### config.mk
export PLATFORM = ihp-sg13g2
export DESIGN_NAME = fetch_unit
export DESIGN_NICKNAME = d
export VERILOG_FILES = /design/src/rtl/fetch_unit.sv
export SDC_FILE = /design/constraint.sdc
export NUM_CORES = 1
export LEC_CHECK = 0
export BUFFER_PORTS_ARGS = -buffer_cell sg13g2_buf_2
export CORE_AREA = 25 25 245 139
export CTS_CLUSTER_DIAMETER = 100
export DETAILED_ROUTE_END_ITERATION = 12
export DIE_AREA = 0 0 270 164
export PLACE_DENSITY = 0.73
export SYNTH_ARGS = -nofsm -noshare
export SYNTH_HDL_FRONTEND = slang
export SYNTH_SLANG_ARGS = --single-unit
### constraint.sdc
create_clock -name clk_i -period 2.37 [get_ports clk_i]
set_input_delay 0.474 -clock clk_i [delete_from_list [all_inputs] [get_ports clk_i]]
set_output_delay 0.474 -clock clk_i [all_outputs]
set_load 0.01 [all_outputs]
### src/rtl/fetch_unit.sv
// Instruction-fetch stage: holds the PC, fetches over a req/ack handshake and presents
// the registered word to decode, applying jump/branch/sequential next-PC on consume.
//
//   state | meaning
//   FETCH | request outstanding at pc, waiting for imem_ack_i
//   HAVE  | instruction registered and valid, waiting for decode to consume
module fetch_unit #(
    parameter logic [31:0] RESET_PC    = 32'h0000_0000,
    parameter int          ACK_TIMEOUT = 16
) (
    input  logic        clk_i,
    input  logic        rst_i,
    output logic        imem_req_o,
    output logic [31:0] imem_addr_o32,
    input  logic        imem_ack_i,
    input  logic [31:0] imem_rdata_i32,
    input  logic        stall_i,
    input  logic        branch_i,
    input  logic [15:0] branch_off_i16,
    input  logic        pc_j_i,
    input  logic [25:0] jaddr_i26,
    output logic        instr_valid_o,
    output logic [31:0] instr_o32,
    output logic [5:0]  op_o6,
    output logic [31:0] pc_o32,
    output logic [31:0] pc_plus4_o32,
    output logic        bus_err_o,
    output logic        align_err_o
);
    localparam int            CW  = $clog2(ACK_TIMEOUT + 1);
    localparam logic [CW-1:0] TMO = CW'(ACK_TIMEOUT);

    typedef enum logic {FETCH, HAVE} state_t;

    state_t        state, state_nxt;
    logic [31:0]   pc, pc_nxt, pc_plus4, target, instr;
    logic [CW-1:0] cnt, cnt_nxt;
    logic          bus_err, bus_err_nxt, align_err, align_err_nxt, load_instr;

    // Jump beats branch; the target is formed unmasked so misalignment stays observable.
    always_comb begin
        pc_plus4 = pc + 32'd4;
        if (pc_j_i)
            target = {pc_plus4[31:28], jaddr_i26, 2'b00};
        else if (branch_i)
            target = pc_plus4 + {{14{branch_off_i16[15]}}, branch_off_i16, 2'b00};
        else
            target = pc_plus4;
    end

    always_comb begin
        state_nxt     = state;
        pc_nxt        = pc;
        cnt_nxt       = cnt;
        bus_err_nxt   = bus_err;
        align_err_nxt = align_err;
        load_instr    = 1'b0;
        case (state)
            FETCH: begin
                if (imem_ack_i) begin
                    load_instr = 1'b1;
                    cnt_nxt    = '0;
                    state_nxt  = HAVE;
                end else begin
                    if (cnt < TMO)
                        cnt_nxt = cnt + CW'(1);
                    if (cnt_nxt == TMO)
                        bus_err_nxt = 1'b1;
                end
            end
            HAVE: begin
                if (!stall_i) begin
                    pc_nxt    = {target[31:2], 2'b00};
                    state_nxt = FETCH;
                    if (target[1:0] != 2'b00)
                        align_err_nxt = 1'b1;
                end
            end
            default: state_nxt = FETCH;
        endcase
    end

    always_ff @(posedge clk_i) begin
        if (rst_i) begin
            state     <= FETCH;
            pc        <= {RESET_PC[31:2], 2'b00};
            instr     <= '0;
            cnt       <= '0;
            bus_err   <= 1'b0;
            align_err <= 1'b0;
        end else begin
            state     <= state_nxt;
            pc        <= pc_nxt;
            cnt       <= cnt_nxt;
            bus_err   <= bus_err_nxt;
            align_err <= align_err_nxt;
            if (load_instr)
                instr <= imem_rdata_i32;
        end
    end

    assign imem_req_o    = (state == FETCH);
    assign instr_valid_o = (state == HAVE);
    assign imem_addr_o32 = pc;
    assign pc_o32        = pc;
    assign pc_plus4_o32  = pc_plus4;
    assign instr_o32     = instr;
    assign op_o6         = instr[31:26];
    assign bus_err_o     = bus_err;
    assign align_err_o   = align_err;
endmodule

==> out/results.txt, run 1 <==
Tmin final: 2440 ps
Cell depth of the worst hold path: 2
Die Wd: 270 µm
Setup crit start kind: register
Post-DRT Antenna Nets: 0
Row count: 29
P per Cell Area: 256 mW/mm²
DP Area: 0.0133 mm²
Synth cell types: 33
Area Growth Syn to Fin: 36.3%
Clk sink count: 69
Final Cell Area: 0.0146 mm²
DIE AREA: 0.0443 mm²
Largest net degree at the start of global routing: 17
DRT Pass-1 Iters: 5
Crit-path cells: nand4_1, buf_4, buf_2, nor4_2, buf_2, and4_1, and3_2, and3_2, nand4_1, xnor2_1, buf_2
Crit path max fanout: 5
Nets@finish: 1307
Fillers: 1369
Total Wirelength: 31.7 mm
Clock Latency Late Sink: 290 ps
Average size of a mapped cell: 12.7 µm²
Number of remaining DRC errors: 0
Slew Viols, Final: 0
Dpl cells: 1156
Place WS: -152 ps
Vias in the first global route: 6711
DR vias/cell: 5.66
DRT iter0 DRCs: 585
Post-route insts no fill: 1236
CP arrival: 1970 ps
Remaining Overflow, GRT: 0
Area contributors post-synth: dfrbpq_1 (31%), nand2_1 (7.6%), buf_1 (7.0%)
Top Ports: 218
RSZ-0062 raised after global routing: true
H-tree Lvls: 4
TritonCTS clock tree: done
Vias: 6991
Metal4 Wirelength: 1.27 mm
Ratio of cells with drive above 1 in the final layout: 0.230
Final setup fails: 11
Cell mode on critical path: buf_2
TritonCTS Buffers: 17
Flop2flop setup slack: -50 ps
FMAX: 0.409 GHz
Cell Area, Synth: 0.0107 mm²
DRT Metal2 WL: 18.6 mm
YS warnings: 1
Final worst path period share: 1.03
Initial antenna violation count: 0
DPL Wire Length: 25.2 mm
Tapcells: 0
Failing checks: fanout limit, setup timing
Gpl congestion: 0.547
Max transition margin: 0.847
Final WS setup: -73.1 ps
Core Region: 0.0240 mm²
Worst-margin pin slew: 384 ps
Outcome: complete, but fails checks
Most numerous cell in the Yosys netlist: nand2_1
N_diodes: 0
Setup_tns: -325 ps
Area share of the largest cell type after synthesis: 0.315
Port bufs: 210
CP Capture Type: output port
Hold crit path type: reg2reg
Max rail drop VDD: 4.99 mV
Slowest Stage Delay on Critical Path: 200 ps
First-pass GRT wire length: 46.7 mm
Initial core utilization: 0.446
Synth cell count leaders: nand2_1 (113), buf_1 (104), a21oi_1 (79)
Clock Tree Buf Depth: 2
Max-fanout violation count: 1
Critical path type: reg2out
Predominant post-synthesis flop cell: dfrbpq_1
CTS clk-pin slew, worst paths: 30 ps
MaxCap Viol Count: 0
Register bit count reported by yosys: 69
Routed len/inst: 25.6 µm
Biggest area consumer among synthesized cells: dfrbpq_1
Final Skew: 6.84 ps
Fin. Hold Viols: 0
Slowest cell on the critical path: and4_1
Root Driver: buf_8
Worst reg-to-reg path cell count: 20
Leakage: 668 nW
Post-Synthesis Cells: 848
Pwr Total: 3.75 mW
Die H: 164 µm
Total GRT Usage: 0.0902
Required @ worst endpoint: 1900 ps
Metal3 wire len: 11.8 mm
Sequential-to-total area share from yosys stat: 0.315
placed cells by master, fill, tap and decap left out, drive strengths merged, types with 7 or more instances in the layout:
master	n
buf	422
nand2	113
a21oi	79
tiehi	69
dfrbpq	69
nor2	67
o21ai	52
inv	45
xnor2	38
nand3	34
nor3	26
and2	24
nand4	22
nand2b	22
a22oi	20
mux2	18
xor2	15
a21o	15
and3	14
nor2b	13
nor4	13
a221oi	12
nand3b	9
or2	7
tielo	7
metrics by stage:
step	hold slack, ps	util
floorplan	287	-
global placement	282	0.553
detailed placement	288	0.553
CTS	295	0.597
global route	316	0.608
finish	289	0.608
metal layers:
layer | up-vias | GRT usage | part of all wire
Metal5 | - | 0 | 0.0019
Metal3 | 227 | 0.124 | 0.37
Metal1 | 3584 | - | -
Metal2 | 3171 | 0.251 | 0.59
Metal4 | 9 | 0.00170 | 0.040
state kept, by name, indices dropped and copies added, names as in the netlist:
name	cells
bus_err_o	1
cnt	5
imem_addr_o32	30
instr_o32	32
instr_valid_o	1
layout make-up:
| class | instances | area (µm²) | share of cell area |
|---|---|---|---|
| Clock buffer | 17 | 749 | 0.0512 |
| Sequential cell | 69 | 3390 | 0.232 |
| Multi-Input combinational cell | 624 | 6210 | 0.425 |
| Inverter | 34 | 192 | 0.0131 |
| Timing Repair Buffer | 405 | 3470 | 0.237 |
| Tie cell | 76 | 552 | 0.0377 |
| Clock inverter | 11 | 59.9 | 0.00409 |
critical path: cells and delay by family, from the launching register on:
family | cells | cell delay, ps
simple gates | 6 | 930
flops | 1 | 190
buf+inv | 4 | 430
xor+xnor | 1 | 130
where the power goes:
group	total, mW	switching [mW]	internal [mW]
sequential	1.68	0.0328	1.65
clock	1.48	0.460	1.02
combinational	0.588	0.329	0.259
total	3.75	0.821	2.93
logic make-up (layout without fill, tap and decap cells):
family,after synthesis,count (layout),synth area share
AOI/OAI and AO/OA,178,178,0.165
other,2,76,0.00135
buffers and inverters,153,467,0.109
DFF,69,69,0.315
muxes,18,18,0.0304
and+or+nand+nor,375,375,0.307
xor gates and xnor gates,53,53,0.0717
repair_timing:
item	CTS	global route
gates resized for setup	13	25
pin swaps	16	31
hold buffers	0	0
setup endpoints to repair	11	28
setup buffers	28	26
worst paths after layout:
kind               startpoint                end
max          imem_addr_o32[6]   pc_plus4_o32[31]
min                 bus_err_o          bus_err_o
max reg2reg  imem_addr_o32[6]  imem_addr_o32[31]
min reg2reg         bus_err_o          bus_err_o
Note: power is estimated with default switching activity, not from simulation.
==> run 2, diff against run 1 <==
--- a/config.mk
+++ b/config.mk
@@ -8,2 +8,3 @@
 export BUFFER_PORTS_ARGS = -buffer_cell sg13g2_buf_2
+export CAP_MARGIN = 20
 export CORE_AREA = 25 25 245 139
@@ -13,2 +14,3 @@
 export PLACE_DENSITY = 0.73
+export SETUP_SLACK_MARGIN = 0.15
 export SYNTH_ARGS = -nofsm -noshare
==> constraint.sdc (replaced) <==
create_clock -name clk_i -period 2.37 [get_ports clk_i]
set_input_delay 0.3555 -clock clk_i [delete_from_list [all_inputs] [get_ports clk_i]]
set_output_delay 0.3555 -clock clk_i [all_outputs]
set_load 0.01 [all_outputs]
==> run 2 against run 1 <==
The run still ends with fanout limit, setup timing unresolved; critical path type is now reg2reg; fmax is 0.30% lower; clock-buffer cell count is 4 higher; power is 0.66% higher; clock skew is 2.6 ps higher; hold slack worse by 57 ps; largest power group unchanged; sequential power hardly changed; cell count is 0.24% lower; critical path depth is 6 higher.
==> out/results.txt, run 2 (synthesis results as in run 1) <==
Max rail drop VDD: 9.72 mV (was 4.99 mV)
Final Skew: 9.48 ps (was 6.84 ps)
Flop2flop setup slack: -80 ps (was -50 ps)
Hold WS: 231 ps (was 289 ps)
Routed len/inst: 25.8 µm (was 25.6 µm)
Slew Viols, Final: 0 (unchanged)
Worst path depth: 17 (was 11)
Post-DRT Antenna Nets: 0 (unchanged)
DPL Wire Length: 25.0 mm (was 25.2 mm)
Critical Path Start: imem_addr_o32[2] (was imem_addr_o32[6])
Clock Latency Late Sink: 300 ps (was 290 ps)
Slowest cell on the critical path: dfrbpq_2 (was and4_1)
Final WS setup: -80.3 ps (was -73.1 ps)
DIE AREA: 0.0443 mm² (unchanged)
FMAX: 0.408 GHz (was 0.409 GHz)
Pwr Total: 3.78 mW (was 3.75 mW)
H-tree Lvls: 4 (unchanged)
Cell mode on critical path: buf_1 (was buf_2)
Crit-path cells: nand4_1, buf_4, buf_1, nor4_2, xnor2_1, buf_1, buf_1, or2_1, nand4_1, nand4_1, buf_1, and3_2, nand4_1, buf_1, mux2_1, a221oi_1, a21oi_1 (was nand4_1, buf_4, buf_2, nor4_2, buf_2, and4_1, and3_2, and3_2, nand4_1, xnor2_1, buf_2)
Max-fanout violation count: 1 (unchanged)
MaxCap Viol Count: 0 (unchanged)
DR vias/cell: 5.67 (was 5.66)
Crit path max fanout: 5 (unchanged)
Vias: 6994 (was 6991)
Leakage: 666 nW (was 668 nW)
Final Cell Area: 0.0147 mm² (was 0.0146 mm²)
Final setup fails: 14 (was 11)
Required @ worst endpoint: 2540 ps (was 1900 ps)
RSZ-0062 raised after global routing: true (unchanged)
Place WS: -95.6 ps (was -152 ps)
R2r endpoint: imem_addr_o32[24] (was imem_addr_o32[31])
N_diodes: 0 (unchanged)
Area Growth Syn to Fin: 37.0% (was 36.3%)
Critical path endpoint: imem_addr_o32[24] (was pc_plus4_o32[31])
Setup_tns: -674 ps (was -325 ps)
Tmin final: 2450 ps (was 2440 ps)
Max transition margin: 0.838 (was 0.847)
Crit path max-delay family: simple AND/OR/NAND/NOR gates (unchanged)
DRT iter0 DRCs: 563 (was 585)
Port bufs: 210 (unchanged)
Row count: 29 (unchanged)
First-pass GRT wire length: 47.2 mm (was 46.7 mm)
TritonCTS Buffers: 17 (unchanged)
Most frequent cells in the layout: buf_2 (229), buf_1 (162), nand2_1 (109) (was buf_2 (233), buf_1 (161), nand2_1 (110))
DRT Metal2 WL: 18.9 mm (was 18.6 mm)
Clock Tree Buf Depth: 2 (unchanged)
Worst r2r src: imem_addr_o32[2] (was imem_addr_o32[6])
Hold crit path type: in2reg (was reg2reg)
Nets@finish: 1300 (was 1307)
Slowest Stage Delay on Critical Path: 200 ps (about the same)
Gpl congestion: 0.498 (was 0.547)
TritonCTS clock tree: done (unchanged)
Commonest non-fill, non-tap cell in the layout: buf_2 (unchanged)
Initial antenna violation count: 0 (unchanged)
Core Region: 0.0240 mm² (unchanged)
Initial core utilization: 0.446 (unchanged)
Vias in the first global route: 6676 (was 6711)
Die Wd: 270 µm (unchanged)
Die H: 164 µm (unchanged)
Metal4 Wirelength: 1.49 mm (was 1.27 mm)
CP Capture Type: register (was output port)
Total GRT Usage: 0.0914 (was 0.0902)
Number of remaining DRC errors: 0 (unchanged)
Tapcells: 0 (unchanged)
P per Cell Area: 257 mW/mm² (was 256 mW/mm²)
Root Driver: buf_8 (unchanged)
DP Area: 0.0130 mm² (was 0.0133 mm²)
CTS Hold Buffers Added: 0 (unchanged)
Critical path type: reg2reg (was reg2out)
DRT Pass-1 Iters: 5 (unchanged)
Ratio of cells with drive above 1 in the final layout: 0.242 (was 0.230)
Fin. Hold Viols: 0 (unchanged)
Setup crit start kind: register (unchanged)
Top Ports: 218 (unchanged)
Clk sink count: 69 (unchanged)
CP arrival: 2620 ps (was 1970 ps)
Worst reg-to-reg path cell count: 17 (was 20)
Total Wirelength: 31.9 mm (was 31.7 mm)
Metal3 wire len: 11.4 mm (was 11.8 mm)
Outcome: complete, but fails checks (unchanged)
Final worst path period share: 1.03 (about the same)
CTS clk-pin slew, worst paths: 30 ps (about the same)
Failing checks: fanout limit, setup timing (unchanged)
Number of flip-flops under the largest register name: 32 (unchanged)
Buffers & Inverters on Critical Path: 6 (was 4)
Worst-margin pin slew: 407 ps (was 384 ps)
Largest net degree at the start of global routing: 17 (unchanged)
Remaining Overflow, GRT: 0 (unchanged)
==> run 2: metal layers <==
metal / GRT usage / vias to the layer above / part of all wire
Metal1: - / 3573 / -
Metal2: 0.259 / 3131 / 0.59
Metal3: 0.121 / 282 / 0.36
Metal4: 0.00260 / 8 / 0.047
Metal5: 0 / - / 0.0020
==> run 2: power breakdown <==
| group | switching, mW | internal (mW) | total, mW |
|---|---|---|---|
| Combinational | 0.332 | 0.261 | 0.592 |
| Sequential | 0.0320 | 1.65 | 1.68 |
| Clock | 0.462 | 1.04 | 1.50 |
==> run 2: cell type report <==
cell class | count | area [µm²]
fill | 1352 | 9340
multi-input combinational | 624 | 6300
timing repair buffer | 398 | 3430
sequential | 69 | 3390
clock buffer | 21 | 778
tie | 76 | 552
inverter | 34 | 192
clock inverter | 11 | 59.9
==> run 2: worst min path at each step <==
| stage | cells after the start | slack [ps] | to | start |
|---|---|---|---|---|
| 2_1_floorplan | 2 | 290 | bus_err_o | bus_err_o |
| 3_3_place_gp | 2 | 270 | bus_err_o | bus_err_o |
| 3_5_place_dp | 2 | 280 | bus_err_o | bus_err_o |
| 4_1_cts | 3 | 200 | instr_o32[16] | imem_rdata_i32[16] |
| 5_1_grt | 3 | 190 | instr_o32[15] | imem_rdata_i32[15] |
| 6_report | 3 | 230 | instr_o32[15] | imem_rdata_i32[15] |
==> run 2: what timing repair did <==
action	CTS	global route
setup buffers	46	35
pin swaps	29	36
setup endpoints to repair	26	36
resized for setup	14	40
==> run 2: metrics by stage <==
stage / cells / utilization
6_report: 1233 / 0.612
2_1_floorplan: 922 / -
4_1_cts: 1198 / 0.593
3_5_place_dp: 1120 / 0.541
5_1_grt: 1233 / 0.612
3_3_place_gp: 1120 / 0.541
==> run 2: worst register-to-register path, stage by stage (launching register included) <==
cell and delay, ps:
dfrbpq_2 200, nand4_1 160, buf_4 120, buf_1 110, nor4_2 170, xnor2_1 180, buf_1 130, buf_1 70
or2_1 70, nand4_1 150, nand4_1 100, buf_1 80, and3_2 150, nand4_1 150, buf_1 120, mux2_1 130
a221oi_1 160, a21oi_1 80
